### config.mk
export PLATFORM = asap7
export DESIGN_NAME = adc_iq_axis_source
export DESIGN_NICKNAME = d
export VERILOG_FILES = /design/src/rtl/adc_iq_axis_source.sv
export SDC_FILE = /design/constraint.sdc
export NUM_CORES = 1
export LEC_CHECK = 0
export BUFFER_PORTS_ARGS = -buffer_cell BUFx2_ASAP7_75t_R
export CORE_UTILIZATION = 53
export CORNER = TC
export DETAILED_ROUTE_END_ITERATION = 10
export PLACE_DENSITY = 0.72
export SETUP_SLACK_MARGIN = 10.0
export SLEW_MARGIN = 20
export SYNTH_ARGS = -nofsm -noshare
export SYNTH_HDL_FRONTEND = slang
export SYNTH_SLANG_ARGS = --single-unit
export TNS_END_PERCENT = 50
### constraint.sdc
# times in ps, capacitances in fF
create_clock -name hclk -period 860 [get_ports hclk]
set_input_delay 129 -clock hclk [delete_from_list [all_inputs] [get_ports hclk]]
set_output_delay 129 -clock hclk [all_outputs]
set_load 0.5 [all_outputs]
### src/rtl/adc_iq_axis_source.sv
// adc_iq_axis_source
// Turns raw ADC I/Q sample strobes into a 32-bit AXI-Stream sample feed.
// Accepted strobes can be decimated by an integer ratio. Kept samples go into
// a small first-word-fall-through FIFO that absorbs downstream backpressure.
// Lost samples are reported through a sticky overflow flag and a saturating
// drop counter.
//
// Ports:
//   hclk, hreset         clock (rising edge) / asynchronous active-high reset
//   ce, enable           input-side clock enable / capture enable
//   adc_i, adc_q         DW-bit in-phase / quadrature sample
//   adc_valid            one-cycle sample strobe
//   decim                decimation ratio (0 and 1 both keep every sample)
//   tdata_m              {Q, I} FIFO head; I in [DW-1:0], Q in [2DW-1:DW]
//   tvalid_m, tready_m   AXI-Stream handshake
//   fifo_level           FIFO occupancy
//   overflow             sticky flag, set when a kept sample is dropped
//   overflow_clr         single-cycle clear of overflow and drop_cnt
//   drop_cnt             saturating count of dropped samples
module adc_iq_axis_source #(
    parameter int unsigned DW         = 16,
    parameter int unsigned FIFO_DEPTH = 16,
    parameter int unsigned LW         = 5
) (
    input  logic            hclk,
    input  logic            hreset,
    input  logic            ce,
    input  logic            enable,
    input  logic [DW-1:0]   adc_i,
    input  logic [DW-1:0]   adc_q,
    input  logic            adc_valid,
    input  logic [7:0]      decim,
    output logic [2*DW-1:0] tdata_m,
    output logic            tvalid_m,
    input  logic            tready_m,
    output logic [LW-1:0]   fifo_level,
    output logic            overflow,
    input  logic            overflow_clr,
    output logic [15:0]     drop_cnt
);

    localparam int unsigned AW = (FIFO_DEPTH > 1) ? $clog2(FIFO_DEPTH) : 1;
    localparam int unsigned TW = 2 * DW;
    localparam int unsigned CW = 16;
    localparam int unsigned DCW = 8;

    logic [TW-1:0]  mem [FIFO_DEPTH];
    logic [AW-1:0]  wr_ptr;
    logic [AW-1:0]  rd_ptr;
    logic [AW-1:0]  rd_ptr_nxt;
    logic [DCW-1:0] dcnt;
    logic [DCW-1:0] dcnt_nxt;
    logic [DCW-1:0] dmax;
    logic           accept;
    logic           keep;
    logic           full;
    logic           pop;
    logic           push_ok;
    logic           drop;
    logic [TW-1:0]  din;
    logic [TW-1:0]  head_nxt;
    logic [LW-1:0]  level_after_pop;
    logic [LW-1:0]  level_nxt;
    logic           overflow_nxt;
    logic [CW-1:0]  drop_cnt_nxt;

    // Strobe acceptance and decimation counter; the wrap compare uses >= so a
    // ratio lowered mid-run below the current count still wraps promptly.
    always_comb begin
        dmax     = (decim > DCW'(1)) ? (decim - DCW'(1)) : DCW'(0);
        accept   = ce & enable & adc_valid;
        keep     = accept & (dcnt == DCW'(0));
        dcnt_nxt = dcnt;
        if (!enable) begin
            dcnt_nxt = DCW'(0);
        end else if (accept) begin
            dcnt_nxt = (dcnt >= dmax) ? DCW'(0) : (dcnt + DCW'(1));
        end
    end

    // FIFO bookkeeping and the next head value for the registered FWFT output.
    always_comb begin
        din             = {adc_q, adc_i};
        pop             = tvalid_m & tready_m;
        full            = (fifo_level == LW'(FIFO_DEPTH));
        push_ok         = keep & (~full | pop);
        drop            = keep & full & ~pop;
        level_after_pop = fifo_level - LW'(pop);
        level_nxt       = level_after_pop + LW'(push_ok);
        rd_ptr_nxt      = rd_ptr + AW'(pop);
        head_nxt        = mem[rd_ptr_nxt];
        if (level_nxt == LW'(0)) begin
            head_nxt = '0;
        end else if (push_ok && (level_after_pop == LW'(0))) begin
            // The pushed word becomes the head; it is not in mem yet.
            head_nxt = din;
        end
    end

    // Drop accounting; a drop in the same cycle as a clear wins.
    always_comb begin
        overflow_nxt = overflow;
        drop_cnt_nxt = drop_cnt;
        if (drop) begin
            overflow_nxt = 1'b1;
            if (overflow_clr) begin
                drop_cnt_nxt = CW'(1);
            end else if (drop_cnt != {CW{1'b1}}) begin
                drop_cnt_nxt = drop_cnt + CW'(1);
            end
        end else if (overflow_clr) begin
            overflow_nxt = 1'b0;
            drop_cnt_nxt = '0;
        end
    end

    // Control and output registers.
    always_ff @(posedge hclk or posedge hreset) begin
        if (hreset) begin
            dcnt       <= '0;
            wr_ptr     <= '0;
            rd_ptr     <= '0;
            fifo_level <= '0;
            tvalid_m   <= 1'b0;
            tdata_m    <= '0;
            overflow   <= 1'b0;
            drop_cnt   <= '0;
        end else begin
            dcnt       <= dcnt_nxt;
            wr_ptr     <= wr_ptr + AW'(push_ok);
            rd_ptr     <= rd_ptr_nxt;
            fifo_level <= level_nxt;
            tvalid_m   <= (level_nxt != LW'(0));
            tdata_m    <= head_nxt;
            overflow   <= overflow_nxt;
            drop_cnt   <= drop_cnt_nxt;
        end
    end

    // Sample storage; contents are don't-care until written.
    always_ff @(posedge hclk) begin
        if (push_ok) begin
            mem[wr_ptr] <= din;
        end
    end

endmodule

# After elaboration in Yosys (flattened, before gate mapping)
# Memories as Yosys holds them, arrays and structs flattened.
# Cells that the tools add are included.
# Widths: inputs -> output; s select.
# totals
input_bits	47
wordCells	53
regBits	71
mem_bits_rw	512
output_inout_bits	55
mem_count	1
# classes
addsub	7
n_eq_ne	3
mux	14
n_lt_le_gt_ge	2
reduce_logical	8
n_bitwise	10
# mem_list
name	depth	word_bits	rd	rd_clocked_by_memory_dff	write_ports	line_no	source
mem	16	32	1	0	1	47	logic [TW-1:0] mem [FIFO_DEPTH];
# op_table
operator	n
$mux 16	4
$mux 32	2
$mux 8	4
$add 16x1->16 const B	1
$ne 16x16->1 const B	1
$logic_not 5->1	2
$add 4x1->4	2
$add 8x1->8 const B	1
$ge 8x8->1	1
$gt 8x1->1 const B	1
$logic_not 8->1	1
$sub 8x1->8 const B	1
$and 1x1->1	7
$add 5x1->5	1
$eq 5x5->1 const B	1
$reduce_bool 5->1	1
$sub 5x1->5	1
$mux 1	4
$reduce_bool 2->1	2
$ne 2x1->1 const B	1
$not 1->1	2
$reduce_and 2->1	1
$logic_and 1x1->1	1
$or 1x1->1	1

# Depth between registers and ports, before layout
# Gate-level depths: netlist of run 1.
# logic_depth
word_depth	7
ltp_mapped	11
depth_no_buf	9

# Worst setup path before layout of run 1
# No wires, ideal clock.
# synth_path
path_kind	input to register
startpoint	in tready_m
endpoint	reg tdata_m[13]
cell_stages	10
n_path_buf	2
setup_slack_ps	438.5
arrival_ps	413.0
required_time_ps	851.5
setup_ps	8.5
path_cell_list	INVx2 > OR3x1 > NAND2x2 > INVx3 > BUFx3 > BUFx2 > OA211x2 > OA21x2 > OR4x1 > OA211x2
# synth_via
elab_chain_cells	6
word_cells_on_any_way	12
cone_classes	add/sub (3); mux (2); bitwise (3); reduce/logical (3); memory (1)
# synth_rtl
element	line_no	source
from (decl)	35	input logic tready_m,
$and 1x1->1 (*)	84	pop = tvalid_m & tready_m;
branches (longest 4 deep; another with $sub 5x1->5)	n/a	
$mux 32 (*)	92	if (level_nxt == LW'(0)) begin
net head_nxt[13]	61	logic [TW-1:0] head_nxt;
to (signal assigned)	134	tdata_m <= head_nxt;
to (decl)	33	output logic [2*DW-1:0] tdata_m,
# Mark *: on every way through the listed nets, which the timed path passes.
# A chain may end at the register's enable or synchronous reset.

# Final worst setup path of run 1
# layout_path
startpoint	reg tvalid_m
endpoint	reg tdata_m[12]
# layout_via
elab_chain_cells	6
word_cells_on_any_way	12
cone_classes	add/sub (3); mux (2); bitwise (3); reduce/logical (3); memory (1)
# layout_rtl
element	line_no	source
from (decl)	34	output logic tvalid_m,
from (signal assigned)	133	tvalid_m <= (level_nxt != LW'(0));
$and 1x1->1 (*)	84	
branches (longest 4 deep; another with $sub 5x1->5)	n/a	
$mux 32 (*)	92	
net head_nxt[12]	61	
# Marked as above.

==> reports/qor.yml, run 1 <==
final_layout:
  num-nets-final: 3051
  mostFrequentLayoutCell: "NAND2x1"
  final_core_util_pct: 56.1
  antenna_cells: 0
  area_growth_pct: 4.41
  mostFrequentLayoutCells: "NAND2x1 (626), OA21x2 (549), DFFHQNx1 (512)"
  drive_gt1_share_pct: 32.0
sta:
  finClkSkew_ps: 12.2
  slew_violations: 0
  fmax_mhz: 1740
  period_share_pct: 66.9
  tightest_slew_ps: 250
  relSlewSlack_pct: 21.7
  finalHoldViolCount: 0
  final-setup-viol-count: 0
  fin_crit_ps: 575
  worst_hold_slack_ps: 41.4
  tns_ps: 0
  rsz0062_at_grt: "false"
die:
  initial_core_util_pct: 53.7
  core_um2: 751
  die_area_um2: 875
  die-width_um: 29.6
  rows: 101
  io_pins: 102
  die_h_um: 29.6
clock_tree:
  cts_made_buffers: 31
  cts_buffer_depth: 3
  postCtsResizedCells: 0
  cts_tree: "done"
  cts_sinks: 583
  clock_latency_ps: 106
  h-tree-depth: 1
  postCtsHoldBufs: 0
  path_clk_slew_ps: 20
  cts_setup_buffers: 0
  root_buffer: "BUFx8"
global_route:
  grt_max_degree: 150
  grt_usage_pct: 11.4
  overflow: 0
  grt_pass1_wl_um: 13000
  grt_pass1_vias: 24330
synth:
  synth_top_area_cell: "DFFHQNx1"
  synth.avg_cell_area_um2: 0.133
  ys_types: 37
  syn-instance-count: 3022
  synth.cell_area_um2: 403
  synth_area_leaders: "DFFHQNx1 (37%), OA21x2 (14%), NAND2x1 (14%), DFFASRHQNx1 (6.7%), OA211x2 (4.9%)"
  ys_ff_latch: 583
  synth-seq-area-share_pct: 43.7
  ys_warn_count: 1
  synth_top_area_share_pct: 37.0
flow_run:
  drv_cap: 0
pwr:
  p_int_uw: 2400
  seq_power_share_pct: 39.2
  swShare_pct: 32.0
  power.density_nw_per_um2: 8390
  power.net_switching_uw: 1130
  leakage_uw: 0.377
  pwr-share-comb_pct: 43.7
  peakVddDrop_v: 0.00383
  total_power_uw: 3530
  clkPwrFrac_pct: 17.1
route:
  wl_um: 8470
  vias: 27141
  first_pass_iters: 4
  drc: 0
  drtIter0Drc: 570
  vias_per_cell: 8.27
  ant_nets: 0
  wire_per_inst_um: 2.58
critical_path:
  worstSetupStartpointType: "flip-flop"
  critical_path_class: "reg -> reg"
  crit_arrival_ps: 667
  crit_fanout: 133
  required_ps: 951
  end_kind: "flip-flop"
min_path:
  hp-class: "in -> reg"
placement:
  routabilityCongestion: 0.548
  dpl.hpwl_um: 4600
  portBuffers: 101
run_status:
  outcome: "finished clean"
-- worst max-delay path, stage by stage, from the launching register on --
cell	delay [ps]
DFFASRHQNx1	81
OR3x1	53
BUFx3	52
XNOR2x2	48
INVx5	91
BUFx3	74
AOI211x1	20
AO21x1	27
AO22x1	25
OR4x1	36
OA211x2	35
-- Yosys cell counts --
cell type and n:
BUFx6f 3, AOI211x1 65, OR3x1 27, OR5x1 8, BUFx3 35, INVx1 201, AND3x1 88, AO32x1 2
MAJx2 1, AOI21x1 1, AND2x2 13, DFFASRHQNx1 71, OA21x2 549, BUFx4f 4, AO22x1 34, OR2x2 7
AO21x1 175, AND2x4 1, OAI21x1 73, NOR2x1 43, AO221x1 4, INVx2 4, AND4x1 6, XOR2x2 3
NAND2x2 1, OA211x2 170, INVx3 1, OAI22x1 1, NAND2x1 626, NAND3x1 5, DFFHQNx1 512, OA22x2 1
OR4x1 44, TIEHIx1 1, BUFx2 223, AND5x1 2, XNOR2x2 17
-- final timing paths --
path | start | to | slack, ps | cells after the start
max in group asynchronous | hreset | tdata_m[27] | 670 | 3
min in group asynchronous | hreset | tdata_m[1] | 48 | 2
max reg2reg | tvalid_m | tdata_m[12] | 285 | 10
min | overflow_clr | drop_cnt[15] | 41 | 2
max | tvalid_m | tdata_m[12] | 285 | 10
min reg2reg | drop_cnt[15] | drop_cnt[15] | 63 | 1
-- cell families after synthesis --
group | Yosys count | share of synthesized area (%)
compound gates | 1075 | 28.9
xor+xnor | 20 | 0.795
fa+ha+maj | 1 | 0.0325
buf+inv | 471 | 7.27
flops | 583 | 43.7
other cells | 1 | 0.0108
simple gates | 871 | 19.3
-- power groups by stage --
stage | Combinational [uW] | Sequential, uW | Clock [uW]
6_report | 1540 | 1390 | 605
5_1_grt | 1610 | 1400 | 629
4_1_cts | 1530 | 1390 | 608
3_5_place_dp | 1520 | 1410 | 0
3_3_place_gp | 1510 | 1410 | 0
2_1_floorplan | 1380 | 1390 | 0
-- flip-flops by register name (all words and copies together), names as in the netlist --
signal	flops
dcnt	8
drop_cnt	16
fifo_level	5
mem	512
overflow	1
rd_ptr	4
tdata_m	32
tvalid_m	1
wr_ptr	4
-- stage by stage --
step	area [um2]	setup WS (ps)	instances
2_1_floorplan	406	438	3092
3_3_place_gp	405	212	3216
3_5_place_dp	405	211	3218
4_1_cts	419	283	3275
5_1_grt	421	264	3281
6_report	421	285	3281
-- final cells by class --
cell class | count | area [um2]
fill | 3744 | 330
clock buffer | 52 | 13.2
clock inverter | 5 | 0.744
tap | 253 | 7.38
sequential | 583 | 176
tie | 71 | 3.11
multi-input combinational | 1967 | 198
timing repair buffer | 144 | 13.6
inverter | 206 | 9.17
-- per-layer routing --
metal  global-route usage (%)  routed length (um)  vias to the layer above  share of wire (%)
M4                       1.74                 804                      114                9.5
M2                       28.2                3340                    15369                 39
M1                          -                   -                    10119                  -
M6                          0                   0                        0                  0
M5                       1.55                 163                        0                1.9
M3                       24.0                4160                     1539                 49
M7                          0                   0                        -                  0
Power figures use the tool's default switching activity.
==> inputs of run 2 (changes only) <==
==> constraint.sdc (replaced) <==
# times in ps, capacitances in fF
create_clock -name hclk -period 555 [get_ports hclk]
set_input_delay 83.25 -clock hclk [delete_from_list [all_inputs] [get_ports hclk]]
set_output_delay 83.25 -clock hclk [all_outputs]
set_load 0.5 [all_outputs]
==> reports/qor.yml, run 2 (same netlist as run 1, synthesis figures left out) <==
final_layout:
  drive_gt1_share_pct: 32.1  # +0.090 points
  final_core_util_pct: 56.0  # -0.076 points
  top_register: "mem"
  antenna_cells: 0  # unchanged
  post-route-cell-area_um2: 421  # -0.13%
  reg_top3: "mem (512), tdata_m (32), drop_cnt (16)"
  mostFrequentLayoutCells: "NAND2x1 (626), OA21x2 (549), DFFHQNx1 (512)"
  area_growth_pct: 4.27
  largest_reg_flops: 512  # unchanged
  num-nets-final: 3054  # +0.098%
  mostFrequentLayoutCell: "NAND2x1"
pwr:
  total_power_uw: 5450  # +54%
  leakage_uw: 0.375  # -0.53%
  power.density_nw_per_um2: 13000  # +54%
  peakVddDrop_v: 0.00711  # +86%
sta:
  fin_crit_ps: 469  # -107 ps
  relSlewSlack_pct: 28.4  # +6.6 points
  period_share_pct: 84.4  # +18 points
  final-setup-viol-count: 0  # unchanged
  finalHoldViolCount: 0  # unchanged
  slew_violations: 0  # unchanged
  fmax_mhz: 2130  # +23%
  finClkSkew_ps: 12.1  # -0.118 ps
  tns_ps: 0  # unchanged
  rsz0062_at_grt: "false"
  tightest_slew_ps: 229  # -21.2 ps
die:
  core_um2: 751  # unchanged
  rows: 101  # unchanged
  die-width_um: 29.6  # unchanged
  die_h_um: 29.6  # unchanged
  initial_core_util_pct: 53.7  # unchanged
  io_pins: 102  # unchanged
  die_area_um2: 875  # unchanged
clock_tree:
  root_buffer: "BUFx8"
  cts_tree: "done"
  postCtsResizedCells: 0  # unchanged
  clock_latency_ps: 106  # about the same
  cts_setup_buffers: 0  # unchanged
  cts_made_buffers: 31  # unchanged
  h-tree-depth: 1  # unchanged
  cts_buffer_depth: 3  # unchanged
  path_clk_slew_ps: 18  # about the same
  cts_sinks: 583  # unchanged
  postCtsHoldBufs: 1  # +1
route:
  vias_per_cell: 8.23  # -0.54%
  first_pass_iters: 4  # unchanged
  m3_length_um: 4080  # -1.9%
  wl_um: 8360  # -1.3%
  wl_m2_um: 3330  # -0.45%
  vias: 27026  # -0.42%
  drc: 0  # unchanged
  drtIter0Drc: 533  # -6.5%
  wl_m4_um: 797  # -0.87%
  wire_per_inst_um: 2.55  # -1.4%
  ant_nets: 0  # unchanged
global_route:
  overflow: 0  # unchanged
  grt_pass1_vias: 24464  # +0.55%
  grt_pass1_wl_um: 13000  # -0.28%
  grt_usage_pct: 11.3  # -0.097 points
  grt_max_degree: 129  # -14%
critical_path:
  crit_buf_inv: 1  # -2
  critical_path_class: "reg -> reg"
  worstSetupStartpointType: "flip-flop"
  slowest_stage: "DFFASRHQNx1"
  crit_arrival_ps: 561  # -105 ps
  cp_cell_sequence: "OR3x1 > NAND2x2 > BUFx10 > AOI211x1 > AO21x1 > AO22x1 > OR4x1 > OA211x2"
  critPathTopFamily: "compound AO/OA/AOI/OAI gates"
  end_kind: "flip-flop"
  cpPeakStageDelay_ps: 79  # -12 ps
  ff2ff_path_depth: 8  # -2
  required_ps: 648  # -303 ps
  crit_fanout: 106  # -20%
  crit_cells: 8  # -2
placement:
  dpl_cell_area_um2: 407  # +0.32%
  routabilityCongestion: 0.549  # +0.24%
  dpl.hpwl_um: 4640  # +0.86%
  portBuffers: 101  # unchanged
flow_run:
  drv_cap: 0  # unchanged
min_path:
  hp-class: "in -> reg"
  hold_depth: 2  # unchanged
run_status:
  outcome: "finished clean"
## run 2: cell types whose count changed in the layout (fill, tap and decap cells not counted), sizes merged
| cell | change |
|---|---|
| BUF | -1 |
| INV | +5 |
## run 2: worst paths after layout
kind,slack (ps),start,to
min in group asynchronous,27,hreset,drop_cnt[9]
worst min-delay path,9,enable,dcnt[6]
worst max register to register,86,tvalid_m,tdata_m[16]
worst max-delay path,86,tvalid_m,tdata_m[16]
max in group asynchronous,361,hreset,tdata_m[0]
worst min register to register,64,drop_cnt[15],drop_cnt[15]
## run 2: metal layers
| layer | global-route usage (%) | share of wire [%] |
|---|---|---|
| M6 | 0 | 0 |
| M7 | 0 | 0 |
| M5 | 1.61 | 1.9 |
| M2 | 28.4 | 40 |
| M3 | 23.6 | 49 |
| M4 | 1.48 | 9.5 |
## run 2: layout make-up
cell class,count,area [um2]
Fill cell,3706,330
Multi-Input combinational cell,1967,198
Sequential cell,583,176
Timing Repair Buffer,147,13.2
Clock buffer,48,12.6
Inverter,206,9.17
Tap cell,253,7.38
Tie cell,71,3.11
Clock inverter,10,1.17
## run 2: worst reg2reg max path, delay by kind of cell, from the launching register on
family,cells,stage delay [ps]
DFF,1,79
AOI/OAI and AO/OA,4,214
buffers and inverters,1,42
and+or+nand+nor,3,122
## run 2: metrics by stage
stage	hold slack (ps)	std cells	setup WS, ps
6_report	8.61	3285	86.3
5_1_grt	3.33	3285	74.3
4_1_cts	2.53	3285	105
3_5_place_dp	64.4	3226	87.5
3_3_place_gp	62.0	3226	89.0
2_1_floorplan	59.9	3092	175
## run 2: where the power goes
group | total, uW | switching, uW | internal (uW)
clock | 927 | 441 | 486
sequential | 2150 | 269 | 1880
combinational | 2370 | 1050 | 1330
==> inputs of run 3 (changes only) <==
--- a/config.mk
+++ b/config.mk
@@ -9,7 +9,7 @@
 export CORE_UTILIZATION = 53
 export CORNER = TC
 export DETAILED_ROUTE_END_ITERATION = 10
-export PLACE_DENSITY = 0.72
+export PLACE_DENSITY = 0.75
 export SETUP_SLACK_MARGIN = 10.0
 export SLEW_MARGIN = 20
 export SYNTH_ARGS = -nofsm -noshare
==> constraint.sdc (replaced) <==
# times in ps, capacitances in fF
create_clock -name hclk -period 430 [get_ports hclk]
set_input_delay 64.5 -clock hclk [delete_from_list [all_inputs] [get_ports hclk]]
set_output_delay 64.5 -clock hclk [all_outputs]
set_load 0.5 [all_outputs]
==> reports/qor.yml, run 3 (same netlist as run 1, synthesis figures left out) <==
run_status:
  outcome: "finished clean"
clock_tree:
  path_clk_slew_ps: 17  # about the same
  h-tree-depth: 2  # +1
  cts_made_buffers: 34  # +9.7%
  cts_buffer_depth: 3  # unchanged
  cts_tree: "done"
  clock_latency_ps: 95  # -10 ps
  cts_sinks: 583  # unchanged
  root_buffer: "BUFx8"
final_layout:
  post-route-cell-area_um2: 430  # +2.3%
  drive_gt1_share_pct: 33.7  # +1.6 points
  reg_top3: "mem (512), tdata_m (32), drop_cnt (16)"
  top_register: "mem"
  area_growth_pct: 6.65
  final_core_util_pct: 57.3  # +1.3 points
  final-seq-area_um2: 176  # unchanged
  mostFrequentLayoutCells: "NAND2x1 (626), OA21x2 (549), DFFHQNx1 (512)"
  num-nets-final: 3124  # +2.3%
  mostFrequentLayoutCell: "NAND2x1"
  antenna_cells: 0  # unchanged
  final_cells: 3356  # +2.2%
  multi_input_area_um2: 198  # unchanged
  nFillCells: 3622  # -2.3%
  largest_reg_flops: 512  # unchanged
sta:
  fin_crit_ps: 416  # -52.7 ps
  worst_hold_slack_ps: 14.1  # +5.54 ps
  finalHoldViolCount: 0  # unchanged
  tightest_slew_ps: 150  # -79.4 ps
  final-setup-viol-count: 0  # unchanged
  period_share_pct: 96.7  # +12 points
  tns_ps: 0  # unchanged
  rsz0062_at_grt: "true"
  slew_violations: 0  # unchanged
  fmax_mhz: 2400  # +13%
  relSlewSlack_pct: 53.2  # +25 points
  finClkSkew_ps: 10.4  # -1.68 ps
critical_path:
  crit_buf_inv: 1  # unchanged
  cp_cell_sequence: "OR3x1 > NAND2x2 > BUFx10 > AOI211x1 > AO21x1 > AO22x1 > OR4x1 > OA211x2"
  required_ps: 511  # -137 ps
  crit_fanout: 55  # -48%
  worstSetupStartpointType: "flip-flop"
  crit_arrival_ps: 497  # -64 ps
  critPathTopFamily: "compound AO/OA/AOI/OAI gates"
  critical_path_class: "reg -> reg"
  slowest_stage: "DFFASRHQNx1"
  end_kind: "flip-flop"
  cpPeakStageDelay_ps: 82  # +3 ps
die:
  die-width_um: 29.6  # unchanged
  die_area_um2: 875  # unchanged
  io_pins: 102  # unchanged
  rows: 101  # unchanged
  die_h_um: 29.6  # unchanged
  initial_core_util_pct: 53.7  # unchanged
  core_um2: 751  # unchanged
flow_run:
  drv_cap: 0  # unchanged
global_route:
  grt_pass1_wl_um: 13300  # +2.3%
  grt_pass1_vias: 24617  # +0.63%
  grt_usage_pct: 11.7  # +0.35 points
  overflow: 0  # unchanged
  grt_max_degree: 65  # -50%
placement:
  routabilityCongestion: 0.575  # +4.7%
  dp_cells: 3288  # +1.9%
  portBuffers: 101  # unchanged
  dpl_cell_area_um2: 414  # +1.9%
  dpl.hpwl_um: 5340  # +15%
route:
  m3_length_um: 4240  # +3.8%
  wl_um: 8620  # +3.0%
  vias: 27545  # +1.9%
  first_pass_iters: 6  # +2
  drc: 0  # unchanged
  ant_nets: 0  # unchanged
  drtIter0Drc: 504  # -5.4%
  wl_m4_um: 915  # +15%
  wire_per_inst_um: 2.57  # +0.83%
  wl_m2_um: 3310  # -0.51%
  vias_per_cell: 8.21  # -0.24%
pwr:
  swShare_pct: 32.4  # +0.19 points
  power.net_switching_uw: 2340  # +33%
  p_int_uw: 4890  # +32%
  clkPwrFrac_pct: 17.3  # +0.3 points
  leakage_uw: 0.393  # +4.7%
  power.density_nw_per_um2: 16800  # +30%
  peakVddDrop_v: 0.00727  # +2.3%
  pwr-share-comb_pct: 44.2  # +0.7 points
  seq_power_share_pct: 38.5  # -1.0 points
min_path:
  hp-class: "in -> reg"
-- run 3: changes by cell type in the layout (fill, tap and decap cells not counted), moves of 2 or more --
cell / before / now
BUFx6f: 23 / 54
BUFx3: 18 / 48
INVx3: 8 / 3
BUFx8: 3 / 7
BUFx10: 9 / 6
BUFx4f: 2 / 5
BUFx12f: 0 / 2
INVx5: 1 / 3
-- run 3: what timing repair did --
| action | in CTS | in global routing |
|---|---|---|
| endpoints found under the setup margin | 0 | 13 |
| gates resized for setup | 0 | 3 |
| hold buffers | 4 | 0 |
| setup buffers | 0 | 2 |
| endpoints found under the hold margin | 21 | 0 |
-- run 3: final cells by class --
| class | instances | share of cell area (%) |
|---|---|---|
| Timing Repair Buffer | 214 | 5.00 |
| Tap cell | 253 | 1.71 |
| Sequential cell | 583 | 41.0 |
| Clock inverter | 11 | 0.430 |
| Inverter | 206 | 2.13 |
| Clock buffer | 51 | 3.07 |
| Multi-Input combinational cell | 1967 | 46.0 |
| Tie cell | 71 | 0.722 |
-- run 3: power groups by stage --
stage | Combinational [uW] | Clock [uW] | Sequential, uW
final | 3200 | 1250 | 2780
after detailed placement | 3160 | 0 | 2840
after global routing | 3330 | 1290 | 2810
after floorplan | 2770 | 0 | 2790
after CTS | 3180 | 1250 | 2790
after global placement | 3140 | 0 | 2830
-- run 3: worst paths after layout --
check	startpoint	cells after the start	slack, ps	end
max in group asynchronous	hreset	4	290	drop_cnt[6]
min in group asynchronous	hreset	3	18	drop_cnt[11]
worst min-delay path	adc_q[4]	2	14	mem[4][20]
worst min register to register	drop_cnt[15]	1	62	drop_cnt[15]
worst max register to register	tvalid_m	8	14	tdata_m[11]
worst max-delay path	tvalid_m	8	14	tdata_m[11]
-- run 3: per-stage QoR --
step / worst slack, ps / power [uW]
final: 14.0 / 7230
after global routing: 9.19 / 7430
after CTS: 20.5 / 7210
after detailed placement: 18.1 / 5990
after global placement: 18.8 / 5970
after floorplan: 50.4 / 5550
-- run 3: layer usage --
metal / share of wire (%) / GRT usage (%) / vias up
M1: - / - / 10266
M2: 38 / 29.0 / 15443
M3: 49 / 24.3 / 1693
M4: 11 / 1.95 / 141
M5: 1.8 / 1.57 / 2
M6: 0.012 / 0 / 0
M7: 0 / 0 / -
